Note: the PDK is modified. The flow below ran on IHP SG13G2 with a modified .lib file, in which the cells' delays, pin capacitances and power were randomly rescaled. The results are therefore not those of the original IHP SG13G2. The other PDK files (.lef, .gds, wire RC) are unchanged.

--- src/rtl/slant_rx_pkg.sv ---
// slant_rx_pkg: SLANT link constants and receiver state encoding shared with the transmitter
package slant_rx_pkg;
  localparam logic [23:0] FRAME1_PAT = 24'haab155;
  localparam logic [23:0] FRAME0_PAT = 24'haa8d55;
  localparam logic [15:0] HSYNC_PAT  = 16'ha355;
  localparam logic [5:0]  MARKER_SYM = 6'h3f;
  typedef enum logic [1:0] {HUNT, DATA, GAP} state_e;
endpackage

--- src/rtl/slant_rx_if.sv ---
// slant_rx_if: four-lane SLANT symbol bus with a one-cycle strobe
interface slant_rx_if;
  logic       RxValid;
  logic [5:0] Rx0Data, Rx1Data, Rx2Data, Rx3Data;
  modport master(output RxValid, Rx0Data, Rx1Data, Rx2Data, Rx3Data);
  modport slave(input RxValid, Rx0Data, Rx1Data, Rx2Data, Rx3Data);
endinterface

--- src/rtl/slant_marker_det.sv ---
// slant_marker_det: marker-bit shift register with frame and line-sync comparators
module slant_marker_det
  import slant_rx_pkg::*;
#(
  parameter logic [23:0] FRAME1 = FRAME1_PAT,
  parameter logic [23:0] FRAME0 = FRAME0_PAT,
  parameter logic [15:0] HSYNC  = HSYNC_PAT
) (
  input  logic Cclk,
  input  logic rstn,
  input  logic shift_en,
  input  logic mk_bit,
  output logic frame_hit,
  output logic odd_hit,
  output logic hsync_hit
);
  logic [23:0] mk_sr_q, mk_sr_d;
  // matches look at the value being loaded so they act on the completing symbol
  always_comb mk_sr_d = shift_en ? {mk_sr_q[22:0], mk_bit} : mk_sr_q;
  assign odd_hit   = shift_en && mk_sr_d == FRAME1;
  assign frame_hit = odd_hit || (shift_en && mk_sr_d == FRAME0);
  assign hsync_hit = shift_en && mk_sr_d[15:0] == HSYNC;
  always_ff @(posedge Cclk or negedge rstn)
    if (!rstn) mk_sr_q <= '0;
    else       mk_sr_q <= mk_sr_d;
endmodule

--- src/rtl/slant_rx.sv ---
// slant_rx: SLANT four-lane receiver, framing FSM and Y/C pixel group assembly
module slant_rx
  import slant_rx_pkg::*;
#(
  parameter logic [23:0] FRAME1          = FRAME1_PAT,
  parameter logic [23:0] FRAME0          = FRAME0_PAT,
  parameter logic [15:0] HSYNC           = HSYNC_PAT,
  parameter int          PAIRS_PER_LINE  = 40,
  parameter int          LINES_PER_FRAME = 960,
  parameter int          GAP_TIMEOUT     = 32
) (
  input  logic        Cclk,
  input  logic        rstn,
  slant_rx_if.slave   rx,
  input  logic        err_clr,
  output logic        m_valid,
  output logic [39:0] m_data,
  output logic        m_sof,
  output logic        m_eol,
  output logic        frame_odd,
  output logic        frame_done,
  output logic [7:0]  err_cnt
);
  localparam int PW = $clog2(PAIRS_PER_LINE + 1);
  localparam int LW = $clog2(LINES_PER_FRAME + 1);
  localparam int GW = $clog2(GAP_TIMEOUT + 1);
  localparam logic [PW-1:0] PAIR_LAST = PW'(PAIRS_PER_LINE - 1);
  localparam logic [LW-1:0] LINE_LAST = LW'(LINES_PER_FRAME - 1);
  localparam logic [GW-1:0] GAP_LAST  = GW'(GAP_TIMEOUT - 1);
  state_e          state_q, state_d;
  logic [LW-1:0]   line_q, line_d;
  logic [PW-1:0]   pair_q, pair_d;
  logic [GW-1:0]   gap_q, gap_d;
  logic            phase_q, phase_d, sof_pend_q, sof_pend_d, odd_q, odd_d;
  logic [19:0]     y_q, y_d;
  logic [39:0]     data_q, data_d;
  logic            valid_q, valid_d, sof_q, sof_d, eol_q, eol_d, done_q, done_d;
  logic [7:0]      err_q, err_d;
  logic [3:0][5:0] lane;
  logic [19:0]     val;
  logic [3:0]      hi;
  logic            agree, mk_bit, frame_hit, odd_hit, hsync_hit, err_inc;
  assign lane   = {rx.Rx3Data, rx.Rx2Data, rx.Rx1Data, rx.Rx0Data};
  assign val    = {lane[3][4:0], lane[2][4:0], lane[1][4:0], lane[0][4:0]};
  assign hi     = {lane[3][5], lane[2][5], lane[1][5], lane[0][5]};
  assign agree  = lane[3] == lane[0] && lane[2] == lane[0] && lane[1] == lane[0];
  assign mk_bit = agree && lane[0] == MARKER_SYM;
  slant_marker_det #(.FRAME1(FRAME1), .FRAME0(FRAME0), .HSYNC(HSYNC)) u_det (
    .Cclk(Cclk), .rstn(rstn), .shift_en(rx.RxValid), .mk_bit(mk_bit),
    .frame_hit(frame_hit), .odd_hit(odd_hit), .hsync_hit(hsync_hit)
  );
  always_comb begin
    state_d    = state_q;
    line_d     = line_q;
    pair_d     = pair_q;
    gap_d      = gap_q;
    phase_d    = phase_q;
    sof_pend_d = sof_pend_q;
    odd_d      = odd_q;
    y_d        = y_q;
    data_d     = data_q;
    valid_d    = 1'b0;
    sof_d      = 1'b0;
    eol_d      = 1'b0;
    done_d     = 1'b0;
    err_inc    = 1'b0;
    if (rx.RxValid) begin
      if (frame_hit) begin
        state_d    = DATA;
        line_d     = '0;
        pair_d     = '0;
        phase_d    = 1'b0;
        odd_d      = odd_hit;
        sof_pend_d = 1'b1;
      end else if (state_q == DATA) begin
        err_inc = |hi;
        phase_d = ~phase_q;
        if (!phase_q) y_d = val;
        else begin
          valid_d    = 1'b1;
          sof_d      = sof_pend_q;
          sof_pend_d = 1'b0;
          data_d     = {val[19:15], y_q[19:15], val[14:10], y_q[14:10],
                        val[9:5], y_q[9:5], val[4:0], y_q[4:0]};
          eol_d      = pair_q == PAIR_LAST;
          pair_d     = eol_d ? '0 : pair_q + 1'b1;
          if (eol_d) begin
            done_d  = line_q == LINE_LAST;
            state_d = done_d ? HUNT : GAP;
            gap_d   = '0;
          end
        end
      end else begin
        err_inc = !agree;
        if (state_q == GAP) begin
          if (hsync_hit) begin
            state_d = DATA;
            line_d  = line_q + 1'b1;
            pair_d  = '0;
            phase_d = 1'b0;
          end else if (gap_q == GAP_LAST) begin
            state_d = HUNT;
            err_inc = 1'b1;
          end else gap_d = gap_q + 1'b1;
        end
      end
    end
  end
  always_comb err_d = err_clr ? 8'h00 : (err_inc && err_q != 8'hff) ? err_q + 8'h01 : err_q;
  always_ff @(posedge Cclk or negedge rstn)
    if (!rstn) begin
      state_q    <= HUNT;
      line_q     <= '0;
      pair_q     <= '0;
      gap_q      <= '0;
      phase_q    <= 1'b0;
      sof_pend_q <= 1'b0;
      odd_q      <= 1'b0;
      y_q        <= '0;
      data_q     <= '0;
      valid_q    <= 1'b0;
      sof_q      <= 1'b0;
      eol_q      <= 1'b0;
      done_q     <= 1'b0;
      err_q      <= '0;
    end else begin
      state_q    <= state_d;
      line_q     <= line_d;
      pair_q     <= pair_d;
      gap_q      <= gap_d;
      phase_q    <= phase_d;
      sof_pend_q <= sof_pend_d;
      odd_q      <= odd_d;
      y_q        <= y_d;
      data_q     <= data_d;
      valid_q    <= valid_d;
      sof_q      <= sof_d;
      eol_q      <= eol_d;
      done_q     <= done_d;
      err_q      <= err_d;
    end
  assign m_valid    = valid_q;
  assign m_data     = data_q;
  assign m_sof      = sof_q;
  assign m_eol      = eol_q;
  assign frame_odd  = odd_q;
  assign frame_done = done_q;
  assign err_cnt    = err_q;
endmodule
--- src/flat_wrapper.sv ---
// flat-port wrapper written by rule: the top's interface ports become plain ports
module slant_rx_flat import slant_rx_pkg::*;
#(
  parameter logic [23:0] FRAME1          = FRAME1_PAT,
  parameter logic [23:0] FRAME0          = FRAME0_PAT,
  parameter logic [15:0] HSYNC           = HSYNC_PAT,
  parameter int          PAIRS_PER_LINE  = 40,
  parameter int          LINES_PER_FRAME = 960,
  parameter int          GAP_TIMEOUT     = 32
)
  (Cclk, rstn, err_clr, m_valid, m_data, m_sof, m_eol, frame_odd, frame_done, err_cnt, rx_RxValid, rx_Rx0Data, rx_Rx1Data, rx_Rx2Data, rx_Rx3Data);
  slant_rx_if rx_i ();
  input  logic Cclk;
  input  logic rstn;
  input  logic err_clr;
  output logic m_valid;
  output logic [39:0] m_data;
  output logic m_sof;
  output logic m_eol;
  output logic frame_odd;
  output logic frame_done;
  output logic [7:0] err_cnt;
  input wire logic [$bits(rx_i.RxValid)-1:0] rx_RxValid;
  input wire logic [$bits(rx_i.Rx0Data)-1:0] rx_Rx0Data;
  input wire logic [$bits(rx_i.Rx1Data)-1:0] rx_Rx1Data;
  input wire logic [$bits(rx_i.Rx2Data)-1:0] rx_Rx2Data;
  input wire logic [$bits(rx_i.Rx3Data)-1:0] rx_Rx3Data;
  assign rx_i.RxValid = rx_RxValid;
  assign rx_i.Rx0Data = rx_Rx0Data;
  assign rx_i.Rx1Data = rx_Rx1Data;
  assign rx_i.Rx2Data = rx_Rx2Data;
  assign rx_i.Rx3Data = rx_Rx3Data;
  slant_rx #(.FRAME1(FRAME1), .FRAME0(FRAME0), .HSYNC(HSYNC), .PAIRS_PER_LINE(PAIRS_PER_LINE), .LINES_PER_FRAME(LINES_PER_FRAME), .GAP_TIMEOUT(GAP_TIMEOUT)) u_core (.Cclk(Cclk), .rstn(rstn), .rx(rx_i), .err_clr(err_clr), .m_valid(m_valid), .m_data(m_data), .m_sof(m_sof), .m_eol(m_eol), .frame_odd(frame_odd), .frame_done(frame_done), .err_cnt(err_cnt));
endmodule
--- config.mk ---
export PLATFORM = ihp-sg13g2
export DESIGN_NAME = slant_rx_flat
export DESIGN_NICKNAME = d
export VERILOG_FILES = /design/src/rtl/slant_rx_pkg.sv /design/src/rtl/slant_rx_if.sv /design/src/rtl/slant_marker_det.sv /design/src/rtl/slant_rx.sv /design/src/flat_wrapper.sv
export SDC_FILE = /design/constraint.sdc
export NUM_CORES = 1
export LEC_CHECK = 0
export BUFFER_PORTS_ARGS = -buffer_cell sg13g2_buf_4
export CORE_MARGIN = 24
export CORE_UTILIZATION = 36
export CTS_CLUSTER_DIAMETER = 200
export CTS_CLUSTER_SIZE = 5
export DETAILED_ROUTE_END_ITERATION = 16
export HOLD_SLACK_MARGIN = 0.15
export LIB_FILES = /design/modified/sg13g2_stdcell_typ_1p20V_25C.lib
export PLACE_DENSITY_LB_ADDON = 0.2
export SLEW_MARGIN = 20
export SYNTH_ARGS = -nofsm -noshare
export SYNTH_HDL_FRONTEND = slang
export SYNTH_SLANG_ARGS = --single-unit
--- constraint.sdc ---
create_clock -name Cclk -period 4 [get_ports Cclk]
set_input_delay 0.4 -clock Cclk [delete_from_list [all_inputs] [get_ports Cclk]]
set_output_delay 0.4 -clock Cclk [all_outputs]
set_load 0.05 [all_outputs]
--- ihp-sg13g2_excerpts/config.mk ---
# Some lines of ihp-sg13g2/config.mk
# A value set with ?= is a default, which the design's own settings replace.
export DONT_USE_CELLS += \
sg13g2_lgcp_1 \
sg13g2_sighold \
sg13g2_slgcp_1 \
sg13g2_dfrbp_2
export MIN_ROUTING_LAYER    ?= Metal2
export MAX_ROUTING_LAYER    ?= Metal5
--- ihp-sg13g2_excerpts/tech.lef ---
# Some lines of ihp-sg13g2/lef/sg13g2_tech.lef
LAYER Metal1
  TYPE ROUTING ;
  DIRECTION HORIZONTAL ;
  PITCH 0.42 ;
  WIDTH 0.16 ;
END Metal1
LAYER Metal2
  TYPE ROUTING ;
  DIRECTION VERTICAL ;
  PITCH 0.48 ;
  WIDTH 0.20 ;
END Metal2
LAYER Metal3
  TYPE ROUTING ;
  DIRECTION HORIZONTAL ;
  PITCH 0.42 ;
  WIDTH 0.20 ;
END Metal3
LAYER Metal4
  TYPE ROUTING ;
  DIRECTION VERTICAL ;
  PITCH 0.48 ;
  WIDTH 0.20 ;
END Metal4
LAYER Metal5
  TYPE ROUTING ;
  DIRECTION HORIZONTAL ;
  PITCH 0.42 ;
  WIDTH 0.20 ;
END Metal5
# Some lines of ihp-sg13g2/lef/sg13g2_stdcell.lef
SITE CoreSite
  CLASS CORE ;
  SIZE 0.48 BY 3.78 ;
END CoreSite
--- ihp-sg13g2_excerpts/setRC.tcl ---
# Some lines of ihp-sg13g2/setRC.tcl
# Resistance in kohm and capacitance in pF, per um of wire. Final timing uses extracted values instead.
set_layer_rc -layer Metal2 -resistance 2.53519E-03 -capacitance 1.69121E-04
set_layer_rc -layer Metal3 -resistance 1.54329E-03 -capacitance 1.82832E-04
set_layer_rc -layer Metal4 -resistance 6.31424E-04 -capacitance 1.66454E-04
set_layer_rc -layer Metal5 -resistance 6.84051E-04 -capacitance 8.57431E-05
set_wire_rc -signal -resistance 2.07259E-03 -capacitance 1.73072E-04
set_wire_rc -clock -resistance 2.48603E-03 -capacitance 1.44812E-04
--- ihp-sg13g2_excerpts/modified/cells.lib ---
/* modified .lib: these are not the original PDK's values */
/* An excerpt, not the whole library; the values are the modified ones that the flow read. It holds,
   for a selection of cell families, the type with the most total area after synthesis of run 1. It
   also covers part of the worst setup path after synthesis of run 1. Some of that path's arcs have
   their delay table, with only the index points near the path's slews and loads. Of an arc's
   conditions, only those that set its delay on the path are kept. The other tables are samples, cut
   to their first index points. Everything else is left out. */
/* /design/modified/sg13g2_stdcell_typ_1p20V_25C.lib (modified) */
library (sg13g2_stdcell_typ_1p20V_25C) {
  delay_model : table_lookup;
  capacitive_load_unit (1,pf);
  leakage_power_unit : "1pW";
  time_unit : "1ns";
  voltage_unit : "1V";
  nom_voltage : 1.2;
  power_lut_template (POWER_7x7ds1) {
    variable_1 : input_transition_time;
    variable_2 : total_output_net_capacitance;
  }
  lu_table_template (TIMING_DELAY_7x7ds1) {
    variable_1 : input_net_transition;
    variable_2 : total_output_net_capacitance;
  }
  power_lut_template (passive_POWER_7x1ds1) {
    variable_1 : input_transition_time;
  }
  cell (sg13g2_a21oi_1) {
    area : 9.072;
    cell_leakage_power : 155.689;
    pin (Y) {
      direction : "output";
      function : "!((A1*A2)+B1)";
      max_capacitance : 0.3;
      timing () {
        related_pin : "A1";
        timing_sense : negative_unate;
        timing_type : combinational;
        cell_rise (TIMING_DELAY_7x7ds1) {
          index_1 ("0.0186, 0.0966");
          index_2 ("0.001, 0.0234, 0.039");
          values ( \
            "0.0516012, 0.196573, 0.29561", \
            "0.0799126, 0.232278, 0.331781" \
          );
        }
      }
    }
    pin (A1) {
      direction : "input";
      capacitance : 0.00337559;
    }
    pin (A2) {
      direction : "input";
      capacitance : 0.00341543;
    }
    pin (B1) {
      direction : "input";
      capacitance : 0.00322368;
    }
  }
  cell (sg13g2_and2_1) {
    area : 9.072;
    cell_leakage_power : 108.712;
    pin (X) {
      direction : "output";
      function : "(A*B)";
      max_capacitance : 0.3;
    }
    pin (A) {
      direction : "input";
      capacitance : 0.00251713;
    }
    pin (B) {
      direction : "input";
      capacitance : 0.00251076;
    }
  }
  cell (sg13g2_and4_1) {
    area : 14.5152;
    pin (X) {
      direction : "output";
      function : "(A*B*C*D)";
      max_capacitance : 0.3;
      timing () {
        related_pin : "D";
        timing_sense : positive_unate;
        timing_type : combinational;
        cell_rise (TIMING_DELAY_7x7ds1) {
          index_1 ("0.174, 0.3294");
          index_2 ("0.001, 0.0234, 0.039");
          values ( \
            "0.235184, 0.340527, 0.397264", \
            "0.274634, 0.383366, 0.441099" \
          );
        }
      }
    }
    pin (A) {
      direction : "input";
      capacitance : 0.00234607;
    }
    pin (B) {
      direction : "input";
      capacitance : 0.00247083;
    }
    pin (C) {
      direction : "input";
      capacitance : 0.00246628;
    }
    pin (D) {
      direction : "input";
      capacitance : 0.00247416;
    }
  }
  cell (sg13g2_buf_8) {
    area : 23.5872;
    cell_leakage_power : 900.497;
    pin (X) {
      direction : "output";
      function : "A";
      max_capacitance : 2.4;
      timing () {
        related_pin : "A";
        timing_sense : positive_unate;
        timing_type : combinational;
        cell_rise (TIMING_DELAY_7x7ds1) {
          index_1 ("0.0186, 0.0966, 0.174");
          index_2 ("0.001, 0.1872");
          values ( \
            "0.105595, 0.243264", \
            "0.177052, 0.316944", \
            "0.223542, 0.367144" \
          );
        }
      }
    }
    pin (A) {
      direction : "input";
      capacitance : 0.00967933;
    }
  }
  cell (sg13g2_dfrbpq_1) {
    area : 48.9888;
    cell_leakage_power : 449.254;
    pin (Q) {
      direction : "output";
      function : "IQ";
      max_capacitance : 0.3;
      timing () {
        related_pin : "CLK";
        timing_sense : non_unate;
        timing_type : rising_edge;
        cell_rise (TIMING_DELAY_7x7ds1) {
          index_1 ("0.0186, 0.0966");
          index_2 ("0.001, 0.0234");
          values ( \
            "0.26573, 0.376645", \
            "0.329601, 0.441493" \
          );
        }
      }
    }
    pin (CLK) {
      direction : "input";
      capacitance : 0.00340671;
      internal_power () {
        rise_power (passive_POWER_7x1ds1) {
          index_1 ("0.0186, 0.0966");
          values ( \
            "0.00905838, 0.00874161" \
          );
        }
      }
    }
    pin (D) {
      direction : "input";
      capacitance : 0.00174613;
    }
    pin (RESET_B) {
      direction : "input";
      capacitance : 0.00625659;
    }
    ff (IQ,IQN) {
      clear : "RESET_B'";
      clocked_on : "CLK";
      next_state : "D";
    }
  }
  cell (sg13g2_inv_1) {
    area : 5.4432;
    cell_leakage_power : 49.1425;
    pin (Y) {
      direction : "output";
      function : "!(A)";
      max_capacitance : 0.3;
      timing () {
        related_pin : "A";
        timing_sense : negative_unate;
        timing_type : combinational;
        cell_rise (TIMING_DELAY_7x7ds1) {
          index_1 ("0.0186, 0.0966");
          index_2 ("0.001, 0.0234");
          values ( \
            "0.0281736, 0.116309", \
            "0.0545718, 0.174509" \
          );
        }
      }
    }
    pin (A) {
      direction : "input";
      capacitance : 0.0030395;
    }
  }
  cell (sg13g2_mux2_1) {
    area : 18.144;
    cell_leakage_power : 201.998;
    pin (X) {
      direction : "output";
      function : "(!S*A0)+(S*A1)";
      max_capacitance : 0.3;
      timing () {
        related_pin : "S";
        timing_sense : negative_unate;
        timing_type : combinational;
        when : "(A0 * !A1)";
        cell_fall (TIMING_DELAY_7x7ds1) {
          index_1 ("0.0186, 0.0966");
          index_2 ("0.001, 0.0234, 0.039");
          values ( \
            "0.158012, 0.23334, 0.274525", \
            "0.196071, 0.271317, 0.31264" \
          );
        }
      }
      internal_power () {
        related_pin : "S";
        rise_power (POWER_7x7ds1) {
          index_1 ("0.0186, 0.0966, 0.174");
          index_2 ("0.001, 0.0234, 0.039");
          values ( \
            "0.0115275, 0.0120109, 0.0120458", \
            "0.0114115, 0.0118703, 0.0119445", \
            "0.0113719, 0.0117408, 0.011819" \
          );
        }
      }
    }
    pin (A0) {
      direction : "input";
      capacitance : 0.00272494;
    }
    pin (A1) {
      direction : "input";
      capacitance : 0.00282692;
    }
    pin (S) {
      direction : "input";
      capacitance : 0.0049493;
    }
  }
  cell (sg13g2_nand2_1) {
    area : 7.2576;
    cell_leakage_power : 57.6844;
    pin (Y) {
      direction : "output";
      function : "!(A*B)";
      max_capacitance : 0.3;
    }
    pin (A) {
      direction : "input";
      capacitance : 0.00378057;
    }
    pin (B) {
      direction : "input";
      capacitance : 0.00390134;
    }
  }
  cell (sg13g2_nand4_1) {
    area : 10.8864;
    pin (Y) {
      direction : "output";
      function : "!(A*B*C*D)";
      max_capacitance : 0.3;
      timing () {
        related_pin : "B";
        timing_sense : negative_unate;
        timing_type : combinational;
        cell_fall (TIMING_DELAY_7x7ds1) {
          index_1 ("0.0186, 0.0966");
          index_2 ("0.001, 0.0234, 0.039");
          values ( \
            "0.106835, 0.373797, 0.557298", \
            "0.145657, 0.421837, 0.606239" \
          );
        }
      }
    }
    pin (A) {
      direction : "input";
      capacitance : 0.00376105;
    }
    pin (B) {
      direction : "input";
      capacitance : 0.00394355;
    }
    pin (C) {
      direction : "input";
      capacitance : 0.00396808;
    }
    pin (D) {
      direction : "input";
      capacitance : 0.00392914;
    }
  }
  cell (sg13g2_nor2_1) {
    area : 7.2576;
    cell_leakage_power : 99.5082;
    pin (Y) {
      direction : "output";
      function : "!(A+B)";
      max_capacitance : 0.3;
    }
    pin (A) {
      direction : "input";
      capacitance : 0.00407451;
    }
    pin (B) {
      direction : "input";
      capacitance : 0.00391154;
    }
  }
  cell (sg13g2_nor4_2) {
    area : 21.7728;
    pin (Y) {
      direction : "output";
      function : "!(A+B+C+D)";
      max_capacitance : 0.6;
      timing () {
        related_pin : "C";
        timing_sense : negative_unate;
        timing_type : combinational;
        cell_rise (TIMING_DELAY_7x7ds1) {
          index_1 ("0.174, 0.3294");
          index_2 ("0.001, 0.0468, 0.078");
          values ( \
            "0.19662, 0.625375, 0.903234", \
            "0.23086, 0.699196, 0.979664" \
          );
        }
      }
    }
    pin (A) {
      direction : "input";
      capacitance : 0.0077169;
    }
    pin (B) {
      direction : "input";
      capacitance : 0.00766099;
    }
    pin (C) {
      direction : "input";
      capacitance : 0.00760056;
    }
    pin (D) {
      direction : "input";
      capacitance : 0.00741552;
    }
  }
  cell (sg13g2_o21ai_1) {
    area : 9.072;
    cell_leakage_power : 119.042;
    pin (Y) {
      direction : "output";
      function : "!((A1+A2)*B1)";
      max_capacitance : 0.3;
      timing () {
        related_pin : "A2";
        timing_sense : negative_unate;
        timing_type : combinational;
        cell_fall (TIMING_DELAY_7x7ds1) {
          index_1 ("0.0186, 0.0966, 0.174");
          index_2 ("0.001, 0.0234, 0.039");
          values ( \
            "0.0688142, 0.233928, 0.346255", \
            "0.10949, 0.295297, 0.409075", \
            "0.131725, 0.345891, 0.465062" \
          );
        }
      }
      internal_power () {
        related_pin : "B1";
        rise_power (POWER_7x7ds1) {
          index_1 ("0.0186, 0.0966, 0.174");
          index_2 ("0.001, 0.0234");
          values ( \
            "0.00201958, 0.00263202", \
            "0.00183669, 0.00235055", \
            "0.00201351, 0.00217805" \
          );
        }
      }
    }
    pin (A1) {
      direction : "input";
      capacitance : 0.00458531;
    }
    pin (A2) {
      direction : "input";
      capacitance : 0.00454322;
    }
    pin (B1) {
      direction : "input";
      capacitance : 0.0043651;
    }
  }
  cell (sg13g2_or3_2) {
    area : 14.5152;
    pin (X) {
      direction : "output";
      function : "(A+B+C)";
      max_capacitance : 0.6;
      timing () {
        related_pin : "C";
        timing_sense : positive_unate;
        timing_type : combinational;
        cell_rise (TIMING_DELAY_7x7ds1) {
          index_1 ("0.174, 0.3294");
          index_2 ("0.001, 0.0468");
          values ( \
            "0.234988, 0.367526", \
            "0.304642, 0.445452" \
          );
        }
      }
    }
    pin (A) {
      direction : "input";
      capacitance : 0.00294769;
    }
    pin (B) {
      direction : "input";
      capacitance : 0.00287456;
    }
    pin (C) {
      direction : "input";
      capacitance : 0.00273225;
    }
  }
  cell (sg13g2_or4_1) {
    area : 14.5152;
    cell_leakage_power : 78.1887;
    pin (X) {
      direction : "output";
      function : "(A+B+C+D)";
      max_capacitance : 0.3;
    }
    pin (A) {
      direction : "input";
      capacitance : 0.00295015;
    }
    pin (B) {
      direction : "input";
      capacitance : 0.00284675;
    }
    pin (C) {
      direction : "input";
      capacitance : 0.0028094;
    }
    pin (D) {
      direction : "input";
      capacitance : 0.00271581;
    }
  }
  cell (sg13g2_xnor2_1) {
    area : 14.5152;
    cell_leakage_power : 204.505;
    pin (Y) {
      direction : "output";
      function : "!(A^B)";
      max_capacitance : 0.3;
      timing () {
        related_pin : "A";
        timing_sense : non_unate;
        timing_type : combinational;
        cell_rise (TIMING_DELAY_7x7ds1) {
          index_1 ("0.0186, 0.0966");
          index_2 ("0.001, 0.0234");
          values ( \
            "0.0647314, 0.221834", \
            "0.097506, 0.260114" \
          );
        }
      }
    }
    pin (A) {
      direction : "input";
      capacitance : 0.00775807;
    }
    pin (B) {
      direction : "input";
      capacitance : 0.00702187;
    }
  }
}
(results with the modified .lib)
### After elaboration in Yosys (flattened, before gate mapping)

Cells that the tools add are included.
W data, S select, Z words.

| storage, ports and cells | value |
|---|---|
| input port bits | 28 |
| flip-flop bits (word level) | 123 |
| output and inout port bits | 53 |
| logic and storage cells | 126 |

| operators by class | value |
|---|---|
| add/sub/neg operators | 4 |
| mux-type cells | 57 |
| equality and inequality tests | 20 |
| bitwise logic cells | 2 |
| reduce and logical (&&, ||, !) cells | 28 |

Operator list:

| kind | count |
|---|---|
| $mux W6 | 12 |
| $eq A24 B24 Y1 const B | 2 |
| $mux W10 | 4 |
| $mux W1 | 30 |
| $mux W24 | 1 |
| $eq A6 B6 Y1 | 3 |
| $eq A16 B16 Y1 const B | 1 |
| $mux W2 | 8 |
| $mux W8 | 2 |
| $reduce_and A4 Y1 | 4 |
| $add A6 B1 Y6 const B | 2 |
| $eq A6 B6 Y1 const B | 2 |
| $reduce_bool A2 Y1 | 6 |
| $add A10 B1 Y10 const B | 1 |
| $eq A10 B10 Y1 const B | 1 |
| $add A8 B1 Y8 const B | 1 |
| $ne A8 B8 Y1 const B | 1 |
| $logic_and A1 B1 Y1 | 7 |
| $reduce_and A7 Y1 | 1 |
| $eq A6 B5 Y1 const B | 1 |
| $ne A2 B1 Y1 const B | 3 |
| $reduce_and A3 Y1 | 2 |
| $reduce_bool A3 Y1 | 2 |
| $reduce_and A5 Y1 | 1 |
| 11 further kinds | 13 |

### Longest topological paths before layout

Gate-level depths: netlist of run 1.

| depth | value |
|---|---|
| depth in word-level cells | 15 |
| mapped depth | 11 |
| gate-level depth less buffers | 7 |

### Modules after synthesis

From an unflattened synthesis of run 1, not the netlist that was laid out.

| unflattened totals | value |
|---|---|
| cells, all modules | 500 |
| area, all modules | 10,583.1 um^2 |

Modules (own cells, without submodules):

| module | times used | area each (um^2) | cells an instance |
|---|---|---|---|
| slant_rx | 1 | 8,605.4 | 413 |
| slant_marker_det | 1 | 1,977.7 | 87 |

### Worst setup path after synthesis of run 1

Ideal clock, no wire load.

| path | value |
|---|---|
| path type | input -> register |
| start | in rx_Rx0Data[4] |
| end | reg u_core.y_q[0] |
| required time | 3.790 ns |
| arrival | 2.719 ns |
| path slack | 1.070 ns |
| stages on the path | 11 |
| path through | buf_8 > nand4_1 > nor4_2 > and4_1 > buf_2 > o21ai_1 > buf_4 > nor2_2 > or3_2 > buf_8 > mux2_1 |

| between the ends | value |
|---|---|
| cells in the longest elaborated chain, start to end | 10 |
| elaborated cells on any way between the ends | 15 |

RTL lines:

| element | line | text |
|---|---|---|
| start, declared | flat_wrapper.sv:24 | `input wire logic [$bits(rx_i.Rx0Data)-1:0] rx_Rx0Data;` |
| $eq A6 B6 Y1 | slant_rx.sv:46 | `assign agree = lane[3] == lane[0] && lane[2] == lane[0] && lane[1] == lane[0];` |
| $logic_and A1 B1 Y1 (2 in series) | slant_rx.sv:46 |  |
| $logic_and A1 B1 Y1 (*) | slant_rx.sv:47 | `assign mk_bit = agree && lane[0] == MARKER_SYM;` |
| $mux W24 (*) | slant_marker_det.sv:19 | `always_comb mk_sr_d = shift_en ? {mk_sr_q[22:0], mk_bit} : mk_sr_q;` |
| $eq A24 B24 Y1, on equally long branches | slant_marker_det.sv:20, slant_marker_det.sv:21 |  |
| $logic_and A1 B1 Y1, on equally long branches | slant_marker_det.sv:20, slant_marker_det.sv:21 |  |
| $logic_or A1 B1 Y1 (*) | slant_marker_det.sv:21 | `assign frame_hit = odd_hit \|\| (shift_en && mk_sr_d == FRAME0);` |
| $not A1 Y1 (no source line) (*) | n/a |  |
| $reduce_and A4 Y1 (no source line) (*) | n/a |  |
| end signal, assigned | slant_rx.sv:134 | `y_q <= y_d;` |
| end, declared | slant_rx.sv:35 | `logic [19:0] y_q, y_d;` |

Mark *: on every way between the ends. The rest lies on a longest branch, timed or not.
A chain may end at the register's enable or synchronous reset.

### Worst setup path after layout of run 1

| path | value |
|---|---|
| start | in rx_RxValid |
| end | reg u_core.err_q[7] (netlist: u_core.err_cnt[7]) |

| between the ends | value |
|---|---|
| cells in the longest elaborated chain, start to end | 10 |
| elaborated cells on any way between the ends | 15 |

RTL lines:

| element | line | text |
|---|---|---|
| start, declared | flat_wrapper.sv:23 | `input wire logic [$bits(rx_i.RxValid)-1:0] rx_RxValid;` |
| $mux W24 | slant_marker_det.sv:19 |  |
| $eq A16 B16 Y1 | slant_marker_det.sv:22 | `assign hsync_hit = shift_en && mk_sr_d[15:0] == HSYNC;` |
| $logic_and A1 B1 Y1 | slant_marker_det.sv:22 |  |
| $mux W1 | slant_rx.sv:96 | `if (hsync_hit) begin` |
| $mux W1 | slant_rx.sv:95 | `if (state_q == GAP) begin` |
| $mux W1 | slant_rx.sv:75 | `end else if (state_q == DATA) begin` |
| $mux W1 | slant_rx.sv:68 | `if (frame_hit) begin` |
| $mux W1 (*) | slant_rx.sv:67 | `if (rx.RxValid) begin` |
| $logic_and A1 B1 Y1 (*) | slant_rx.sv:109 | `always_comb err_d = err_clr ? 8'h00 : (err_inc && err_q != 8'hff) ? err_q + 8'h01 : err_q;` |
| $reduce_bool A2 Y1 (no source line) (*) | n/a |  |
| end signal, assigned | slant_rx.sv:140 | `err_q <= err_d;` |
| end, declared | slant_rx.sv:38 | `logic [7:0] err_q, err_d;` |

Marks and branches as above.

### Cells and area after synthesis of run 1, for the excerpt's cell types

Cells by type:

| library cell | count | total area (um^2) |
|---|---|---|
| dfrbpq_1 | 123 | 6,025.6 |
| mux2_1 | 85 | 1,542.2 |
| o21ai_1 | 31 | 281.2 |
| nor2_1 | 29 | 210.5 |
| a21oi_1 | 22 | 199.6 |
| nand2_1 | 23 | 166.9 |
| or4_1 | 11 | 159.7 |
| buf_8 | 6 | 141.5 |
| inv_1 | 26 | 141.5 |
| nand4_1 | 13 | 141.5 |
| xnor2_1 | 7 | 101.6 |
| and2_1 | 8 | 72.6 |
| and4_1 | 4 | 58.1 |
| nor4_2 | 2 | 43.5 |
| or3_2 | 1 | 14.5 |
| types not in the excerpt (18) | 139 | 1,405.9 |
| all cells | 530 | 10,706.5 |

### Worst setup path after synthesis of run 1, arc by arc

Ideal clock, no wire load.

| launch | value |
|---|---|
| path type | input -> register |
| arrival at the input port | 0.4000 ns |

Arc by arc:

| library cell | timing arc | transitions | input transition (ns) | load capacitance (pF) | cell delay (ns) |
|---|---|---|---|---|---|
| buf_8 | A -> X | rise -> rise | 0.0000 | 0.0231 | 0.1049 |
| nand4_1 | B -> Y | rise -> fall | 0.0457 | 0.0076 | 0.1995 |
| nor4_2 | C -> Y | fall -> rise | 0.1819 | 0.0066 | 0.2512 |
| and4_1 | D -> X | rise -> rise | 0.2042 | 0.0030 | 0.2524 |
| buf_2 | A -> X | rise -> rise | 0.0532 | 0.0164 | 0.1824 |
| o21ai_1 | A2 -> Y | rise -> fall | 0.0872 | 0.0040 | 0.1292 |
| buf_4 | A -> X | fall -> fall | 0.1105 | 0.0486 | 0.2607 |
| nor2_2 | A -> Y | fall -> rise | 0.1005 | 0.0260 | 0.2187 |
| or3_2 | C -> X | rise -> rise | 0.2236 | 0.0197 | 0.3124 |
| buf_8 | A -> X | rise -> rise | 0.1041 | 0.0500 | 0.2184 |
| mux2_1 | S -> X | rise -> fall | 0.0782 | 0.0018 | 0.1897 |

| at the end point | value |
|---|---|
| arrival | 2.7193 ns |
| required time | 3.7895 ns |
| path slack | 1.0702 ns |

(results with the modified .lib)
==> run_results.csv, run 1 <==
group,metric,value,unit
status,outcome,"finished, violations left",
status,violations,"fanout limit",
sta,layout_setup_ws,272,ps
global_route,grt_pass1_wl,32800,um
power_and_ir_drop,ir_worst_vdd,0.00344,V
critical_path,worstPathRequired,4610,ps
route,route.detailed.drc,0,
die,taps,0,
global_route,grt_max_degree,17,
cts,cts_setup_buffers,0,
hold_path,hold_path_end,"u_core.u_det.mk_sr_q[0]",
cells_and_area,synthToLayoutAreaGrowth,28.5,%
cells_and_area,most-common-layout-cells,"123 x dfrbpq_1, 85 x mux2_1, 80 x buf_4",
route,dr.first_iter.drc_count,241,
critical_path,r2r_cells,8,
hold_path,holdPathStages,5,
route,via_count,4514,
cts,cts_buffers,49,
sta,max_slew_margin,0.752,
die,fp-row-count,44,
cells_and_area,layout_commonest_cell,"dfrbpq_1",
critical_path,arrival,4340,ps
yosys,seq_area_frac_synth,0.563,
yosys,avgSynthCellArea,20.2,sq um
cells_and_area,regArea,6030,sq um
critical_path,critPathKind,"primary input to flop",
cts,htree_levels,5,
yosys,synthCells,530,
run,maxCapViolCount,0,
yosys,synth.top_cell.area_share,0.563,
global_route,overflow,0,
place,placed_area,11900,sq um
yosys,synth_cell_type_count,33,
place,pre_cts_ws,242,ps
cells_and_area,nets,730,
place,routabilityCongestion,0.559,
die,die-area,48600,sq um
cells_and_area,utilization,0.480,
critical_path,start_kind,"primary input",
critical_path,r2r_start,"u_core.u_det.mk_sr_q[9]",
yosys,syn_area,10700,sq um
sta,finClkSkew,11.1,ps
hold_path,hold_path_class,"primary input to flop",
place,hpwlAfterDp,15800,um
route,first_pass_iters,4,
sta,setup_viol,0,
critical_path,rrSetupSlack,720,ps
route,post_drt_via_cell_ratio,6.40,
route,wirelength,20800,um
global_route,first_global_vias,4807,
die,die_y,220,um
global_route,antenna_found_initial,0,
cts,cts_max_path_buffers,3,
sta,fin_setup_tns,0,ps
sta,hold_viol_final,0,
sta,period_minus_slack,3730,ps
critical_path,critical_path.max_fanout,7,
sta,post-route-period-util,0.932,
cts,clk_latency,840,ps
sta,worstMarginPinSlew,621,ps
cts,cts_root_buf,"buf_8",
global_route,track_usage,0.0591,
power_and_ir_drop,finalPower,3.14,mW
cts,clock-sinks,123,
cts,cts_tree,"done",
route,drtAntennaViolNets,0,
die,io_pins,81,
sta,finalMaxSlewViolations,0,
critical_path,r2r-end,"u_core.err_cnt[7]",
yosys,netlist_top_cells_area,"dfrbpq_1 56%, mux2_1 14%, o21ai_1 2.6%",
sta,drv_fanout,1,
cells_and_area,nFillCells,1574,
die,initial_core_util,0.374,
cells_and_area,multi_input_area,4150,sq um
cells_and_area,final_area,13800,sq um
yosys,synth.net_count,558,
sta,rsz0062_at_grt,"no",
sta,fmax,268,MHz
cells_and_area,n_antenna_cell,0,
power_and_ir_drop,p_leak,1410,nW
hold_path,worstHoldStart,"rx_Rx1Data[5]",
die,coreArea,28700,sq um
cells_and_area,final_layout_size_suffix_gt1_frac,0.194,
critical_path,crit_path_end_kind,"flop",
yosys,synth_largest_area_cell,"dfrbpq_1",
route,wire_per_inst,29.5,um
yosys,ys.flop_type,"dfrbpq_1",
power_and_ir_drop,power_density,228,nW/um^2
place,port_buffers,80,
yosys,synth-seq-cells,123,
yosys,synth-warning-count,1,
cts,clkTransAtPathRegs,50,ps
die,die_x,220,um
[cell families after synthesis]
group           synth area share
buf+inv                   0.0500
simple gates               0.159
xor+xnor                  0.0108
mux                        0.144
compound gates            0.0735
flops                      0.563
[flip-flops by register name, indices dropped and copies added (netlist names)]
signal and flops:
u_core.err_cnt 8, u_core.frame_done 1, u_core.frame_odd 1, u_core.gap_q 6, u_core.line_q 10, u_core.m_data 40, u_core.m_eol 1, u_core.m_sof 1
u_core.m_valid 1, u_core.pair_q 6, u_core.phase_q 1, u_core.sof_pend_q 1, u_core.state_q 2, u_core.u_det.mk_sr_q 24, u_core.y_q 20
[area by class of cell]
class | count | area share
clock buffers | 49 | 0.109
flip-flops and latches | 123 | 0.438
clock inverters | 5 | 0.00198
repair buffers | 156 | 0.139
inverters | 26 | 0.0103
multi-input cells | 346 | 0.301
[worst max-delay path, stage by stage]
cell and delay [ps]:
dlygate4sd3_1 700, buf_4 270, buf_1 310, buf_1 410, and2_1 190, a22oi_1 130
o21ai_1 310, nand4_1 500, nand2_2 300, buf_1 430, or3_1 310, a21oi_1 80
[stage by stage]
| step | hold slack (ps) | instances |
|---|---|---|
| after floorplan | 421 | 530 |
| after global placement | 452 | 629 |
| after CTS | 171 | 705 |
| after global routing | 230 | 705 |
| after detailed placement | 455 | 629 |
| final | 198 | 705 |
[routing by layer]
layer / vias up / wire length, um / global-route usage
Metal5: - / 34 / 0
Metal4: 5 / 441 / 0
Metal3: 93 / 9640 / 0.0981
Metal2: 2078 / 10700 / 0.143
Metal1: 2338 / - / -
[power by group]
group,total (mW),switching (mW),internal [mW]
Sequential,1.41,0.0223,1.39
Combinational,0.195,0.121,0.0745
Clock,1.54,0.518,1.02
[what timing repair did]
action,in CTS,in global routing
setup endpoints to repair,0,0
hold buffers,22,0
endpoints found under the hold margin,44,0
resized for setup,0,0
[how the worst max path moves through the flow]
stage	from	end	slack (ps)	cells past startpoint
final	rx_RxValid	u_core.err_cnt[7]	270	12
after global routing	rx_RxValid	u_core.err_cnt[7]	8	11
after CTS	rx_RxValid	u_core.err_cnt[7]	320	12
after detailed placement	rx_RxValid	u_core.err_cnt[7]	240	11
after global placement	rx_RxValid	u_core.err_cnt[7]	410	11
after floorplan	rx_Rx0Data[4]	u_core.y_q[0]	1070	11
[cell usage after synthesis, drive strengths merged, types with 11 or more instances]
| master | count |
|---|---|
| a21oi | 22 |
| buf | 35 |
| dfrbpq | 123 |
| inv | 26 |
| mux2 | 85 |
| nand2 | 24 |
| nand3 | 14 |
| nand4 | 13 |
| nor2 | 30 |
| nor2b | 15 |
| nor3 | 20 |
| o21ai | 31 |
| or4 | 11 |
No activity file was read; power rests on OpenSTA's default activity.
==> run 2: changes to the inputs <==
==> constraint.sdc (replaced) <==
create_clock -name Cclk -period 4.1 [get_ports Cclk]
set_input_delay 0.41 -clock Cclk [delete_from_list [all_inputs] [get_ports Cclk]]
set_output_delay 0.41 -clock Cclk [all_outputs]
set_load 0.05 [all_outputs]
(results with the modified .lib)
==> run_results.csv, run 2 (synthesized netlist as in run 1, its figures left out) <==
group,metric,value,unit
global_route,overflow,0,
die,coreArea,28700,sq um
die,taps,0,
sta,worstMarginPinSlew,615,ps
critical_path,worstPathRequired,4700,ps
critical_path,path_depth,12,
critical_path,cpLargestDelayFamily,"buffers and inverters",
critical_path,path_cells,"dlygate4sd3_1 -> buf_4 -> buf_2 -> buf_1 -> and3_1 -> a22oi_1 -> a21oi_1 -> o21ai_1 -> o21ai_1 -> buf_1 -> or3_1 -> a21oi_1",
critical_path,rrSetupSlack,870,ps
route,drtAntennaViolNets,0,
cells_and_area,nets,725,
critical_path,arrival,4220,ps
cells_and_area,layout_commonest_cell,"dfrbpq_1",
status,outcome,"finished, violations left",
critical_path,critical_path.max_fanout,8,
critical_path,crit_path_end_kind,"flop",
sta,fin_setup_tns,0,ps
cts,cts_root_buf,"buf_8",
power_and_ir_drop,p_int,2.42,mW
power_and_ir_drop,power_density,223,nW/um^2
sta,layout_setup_ws,487,ps
global_route,track_usage,0.0591,
global_route,grt_max_degree,17,
critical_path,start_kind,"primary input",
sta,fmax,277,MHz
critical_path,r2r-end,"u_core.m_data[5]",
route,route.detailed.drc,0,
power_and_ir_drop,p_leak,1400,nW
power_and_ir_drop,seq_power_share,0.448,
critical_path,critPathKind,"primary input to flop",
global_route,antenna_found_initial,0,
route,first_pass_iters,4,
cts,cts_max_path_buffers,3,
die,initial_core_util,0.374,
sta,drv_fanout,1,
place,dp_cells,624,
critical_path,r2r_cells,8,
die,fp-row-count,44,
sta,rsz0062_at_grt,"no",
cts,clk_latency,830,ps
cells_and_area,largest_register_ffs,40,
hold_path,hold_path_end,"u_core.u_det.mk_sr_q[0]",
route,post_drt_via_cell_ratio,6.49,
route,wirelength,21300,um
cts,cts_resized,0,
cells_and_area,n_antenna_cell,0,
place,pre_cts_ws,449,ps
power_and_ir_drop,power_switching,650,uW
critical_path,crit_start,"rx_RxValid",
die,die_y,220,um
cells_and_area,synthToLayoutAreaGrowth,28.4,%
cts,clock-sinks,123,
cells_and_area,nFillCells,1613,
hold_path,hold_path_class,"primary input to flop",
hold_path,worstHoldStart,"rx_Rx1Data[5]",
power_and_ir_drop,p_clk_frac,0.490,
power_and_ir_drop,combinationalPowerShare,0.062,
die,io_pins,81,
cells_and_area,instances_no_fill,700,
place,port_buffers,80,
power_and_ir_drop,ir_worst_vdd,0.00341,V
cts,clkTransAtPathRegs,50,ps
route,dr.first_iter.drc_count,228,
critical_path,crit_buf_inv,5,
power_and_ir_drop,sw_frac_of_total,0.212,
place,placed_area,11900,sq um
run,maxCapViolCount,0,
cts,cts_tree,"done",
cells_and_area,final_area,13700,sq um
sta,finClkSkew,11.3,ps
die,die-area,48600,sq um
route,wire_per_inst,30.4,um
cells_and_area,most-common-layout-cells,"123 x dfrbpq_1, 85 x mux2_1, 81 x buf_4",
status,violations,"fanout limit",
critical_path,r2r_start,"u_core.state_q[0]",
cts,htree_levels,5,
critical_path,slowest_stage,"dlygate4sd3_1",
place,routabilityCongestion,0.557,
sta,hold_viol_final,0,
route,via_count,4544,
cells_and_area,final_layout_size_suffix_gt1_frac,0.204,
global_route,first_global_vias,4668,
sta,setup_viol,0,
hold_path,holdPathStages,5,
cts,cts_buffers,49,
sta,finalMaxSlewViolations,0,
global_route,grt_pass1_wl,33000,um
sta,period_minus_slack,3610,ps
cts,cts_setup_buffers,0,
critical_path,cp_slowest_stage_delay,690,ps
sta,max_slew_margin,0.755,
die,die_x,220,um
sta,post-route-period-util,0.881,
place,hpwlAfterDp,15700,um
==> run 2: cell types whose count changed in the layout (fill, tap and decap cells not counted) <==
| cell | delta |
|---|---|
| buf_2 | +5 |
| buf_1 | -11 |
| buf_4 | +1 |
==> run 2: per-stage QoR <==
stage	total power [mW]	hold WS [ps]	utilization
floorplan	1.51	421	-
global placement	1.57	466	0.414
detailed placement	1.57	457	0.414
CTS	3.09	197	0.479
global route	3.17	238	0.479
finish	3.07	223	0.479
==> run 2: worst register-to-register path, stage delays in order, from the launching register on <==
cell      delay (ps)
dfrbpq_1         450
nor2b_1          470
a21oi_1          200
nor2b_1          320
nand2_1          290
a21oi_1          200
buf_4            350
buf_1            470
mux2_1           280
==> run 2: worst max path at each step <==
stage | to
after floorplan | u_core.y_q[0]
after global placement | u_core.line_q[8]
after detailed placement | u_core.line_q[9]
after CTS | u_core.line_q[9]
after global routing | u_core.err_cnt[7]
final | u_core.err_cnt[7]
==> run 2: area by class of cell <==
| type | count | area [sq um] | share of cell area |
|---|---|---|---|
| clock buffers | 49 | 1500 | 0.109 |
| inverters | 26 | 142 | 0.0103 |
| flip-flops and latches | 123 | 6030 | 0.438 |
| clock inverters | 5 | 27.2 | 0.00198 |
| multi-input cells | 346 | 4150 | 0.302 |
| repair buffers | 151 | 1900 | 0.138 |
==> run 2: timing repair <==
action	in CTS	in global routing
endpoints found under the hold margin	44	0
hold buffers	22	0
endpoints found under the setup margin	0	0
==> run 2: per-layer routing <==
layer   part of all wire  track usage  routed length [um]  up-vias
Metal1                 -            -                   -     2329
Metal2              0.53        0.147               11200     2125
Metal3              0.45       0.0949                9610       90
Metal4             0.021            0                 449        0
Metal5                 0            0                   0        -
==> run 2: power by group through the flow <==
stage | sequential (mW) | combinational, mW | clock [mW]
6_report | 1.38 | 0.189 | 1.51
5_1_grt | 1.38 | 0.210 | 1.58
2_1_floorplan | 1.39 | 0.114 | 0
3_3_place_gp | 1.40 | 0.173 | 0
4_1_cts | 1.38 | 0.190 | 1.52
3_5_place_dp | 1.40 | 0.176 | 0
==> run 3: changes to the inputs <==
--- a/config.mk
+++ b/config.mk
@@ -7,7 +7,7 @@
 export LEC_CHECK = 0
 export BUFFER_PORTS_ARGS = -buffer_cell sg13g2_buf_4
 export CORE_MARGIN = 24
-export CORE_UTILIZATION = 36
+export CORE_UTILIZATION = 55
 export CTS_CLUSTER_DIAMETER = 200
 export CTS_CLUSTER_SIZE = 5
 export DETAILED_ROUTE_END_ITERATION = 16
(results with the modified .lib)
==> run_results.csv, run 3 (synthesized netlist as in run 1, its figures left out) <==
group,metric,value,unit
status,outcome,"finished, violations left",
status,violations,"fanout limit",
die,fp-row-count,36,
power_and_ir_drop,p_int,2.42,mW
die,die_x,188,um
power_and_ir_drop,combinationalPowerShare,0.062,
critical_path,slowest_stage,"dlygate4sd3_1",
cells_and_area,nets,727,
global_route,first_global_vias,4952,
power_and_ir_drop,ir_worst_vdd,0.00464,V
cts,cts_max_path_buffers,3,
cells_and_area,final_area,13800,sq um
sta,post-route-period-util,0.892,
sta,fin_setup_tns,0,ps
route,post_drt_via_cell_ratio,6.81,
die,taps,0,
critical_path,r2r_cells,8,
run,maxCapViolCount,0,
die,die_y,188,um
sta,finClkSkew,19.0,ps
cts,clock-sinks,123,
power_and_ir_drop,p_leak,568,nW
route,wire_per_inst,31.7,um
cts,cts_tree,"done",
global_route,grt_pass1_wl,34800,um
critical_path,crit_path_end_kind,"flop",
global_route,antenna_found_initial,0,
cts,cts_buffers,49,
die,initial_core_util,0.565,
sta,max_slew_margin,0.748,
route,wirelength,22200,um
cts,clk_latency,830,ps
power_and_ir_drop,p_clk_frac,0.493,
sta,worstMarginPinSlew,632,ps
sta,period_minus_slack,3660,ps
cts,cts_root_buf,"buf_8",
power_and_ir_drop,sw_frac_of_total,0.218,
sta,fmax,274,MHz
critical_path,cp_slowest_stage_delay,700,ps
sta,hold_viol_final,0,
route,dr.first_iter.drc_count,278,
place,placed_area,11900,sq um
critical_path,arrival,4250,ps
cells_and_area,final_layout_size_suffix_gt1_frac,0.201,
sta,rsz0062_at_grt,"no",
critical_path,critPathKind,"primary input to flop",
die,die-area,35200,sq um
place,routabilityCongestion,0.571,
cells_and_area,most-common-layout-cells,"123 x dfrbpq_1, 85 x mux2_1, 81 x buf_4",
critical_path,critical_path.max_fanout,7,
place,port_buffers,80,
cells_and_area,n_antenna_cell,0,
sta,drv_fanout,1,
route,drtAntennaViolNets,0,
critical_path,start_kind,"primary input",
cells_and_area,synthToLayoutAreaGrowth,28.5,%
power_and_ir_drop,power_density,225,nW/um^2
hold_path,holdPathStages,5,
die,io_pins,81,
cts,cts_setup_buffers,0,
place,hpwlAfterDp,15300,um
route,via_count,4781,
cts,clkTransAtPathRegs,50,ps
global_route,overflow,0,
global_route,track_usage,0.0843,
power_and_ir_drop,power_switching,673,uW
die,coreArea,18900,sq um
power_and_ir_drop,seq_power_share,0.445,
global_route,grt_max_degree,17,
cts,cts_resized,0,
cells_and_area,layout_commonest_cell,"dfrbpq_1",
route,first_pass_iters,4,
hold_path,hold_path_class,"primary input to flop",
sta,setup_viol,0,
cells_and_area,largest_register_ffs,40,
cts,htree_levels,5,
critical_path,worstPathRequired,4690,ps
critical_path,path_cells,"dlygate4sd3_1 -> buf_4 -> buf_1 -> nand2_1 -> or3_1 -> nor2_1 -> nand2_1 -> o21ai_1 -> buf_1 -> or3_1 -> a21oi_1",
route,route.detailed.drc,0,
sta,finalMaxSlewViolations,0,
run 3: changes by cell type in the layout (fill, tap and decap cells not counted), sizes merged:
cell / delta
dlygate4sd3: +1
buf: +1
run 3: layout make-up:
| class | count | area, sq um |
|---|---|---|
| Inverter | 26 | 142 |
| Clock inverter | 5 | 27.2 |
| Fill cell | 761 | 5180 |
| Clock buffer | 49 | 1500 |
| Multi-Input combinational cell | 346 | 4150 |
| Sequential cell | 123 | 6030 |
| Timing Repair Buffer | 153 | 1920 |
run 3: power groups by stage:
stage / clock (mW) / sequential [mW] / combinational [mW]
2_1_floorplan: 0 / 1.39 / 0.114
3_3_place_gp: 0 / 1.40 / 0.170
3_5_place_dp: 0 / 1.40 / 0.175
4_1_cts: 1.53 / 1.37 / 0.190
5_1_grt: 1.59 / 1.38 / 0.209
6_report: 1.52 / 1.38 / 0.192
run 3: stage by stage:
stage	power, mW	setup slack, ps	hold slack, ps	utilization	instances
3_3_place_gp	1.57	576	446	0.626	625
3_5_place_dp	1.57	466	441	0.626	625
4_1_cts	3.09	509	303	0.727	702
2_1_floorplan	1.51	1160	421	-	530
5_1_grt	3.18	188	344	0.727	702
6_report	3.09	445	330	0.727	702
run 3: worst paths after layout:
check,start,endpoint,slack (ps)
max reg2reg,u_core.state_q[0],u_core.m_data[23],530
min in group asynchronous,rstn,u_core.pair_q[2],790
min,rx_Rx1Data[5],u_core.u_det.mk_sr_q[0],330
max in group asynchronous,rstn,u_core.m_data[36],1980
max,rx_RxValid,u_core.err_cnt[1],440
min reg2reg,u_core.sof_pend_q,u_core.m_sof,470
run 3: per-layer routing:
layer	wire length [um]	vias to the layer above	track usage
Metal2	11800	2306	0.217
Metal3	9770	147	0.128
Metal5	0	-	0
Metal1	-	2328	-
Metal4	698	0	0.00186
run 3: timing repair:
action	4_1_cts	5_1_grt
hold buffers	23	0
hold endpoints to repair	47	0
endpoints found under the setup margin	0	0
run 3: worst max-delay path, delay by kind of cell:
family                 cells  cell delay, ps
AO/OA/AOI/OAI              2             650
buffers and inverters      4            1780
AND/OR/NAND/NOR            5            1410
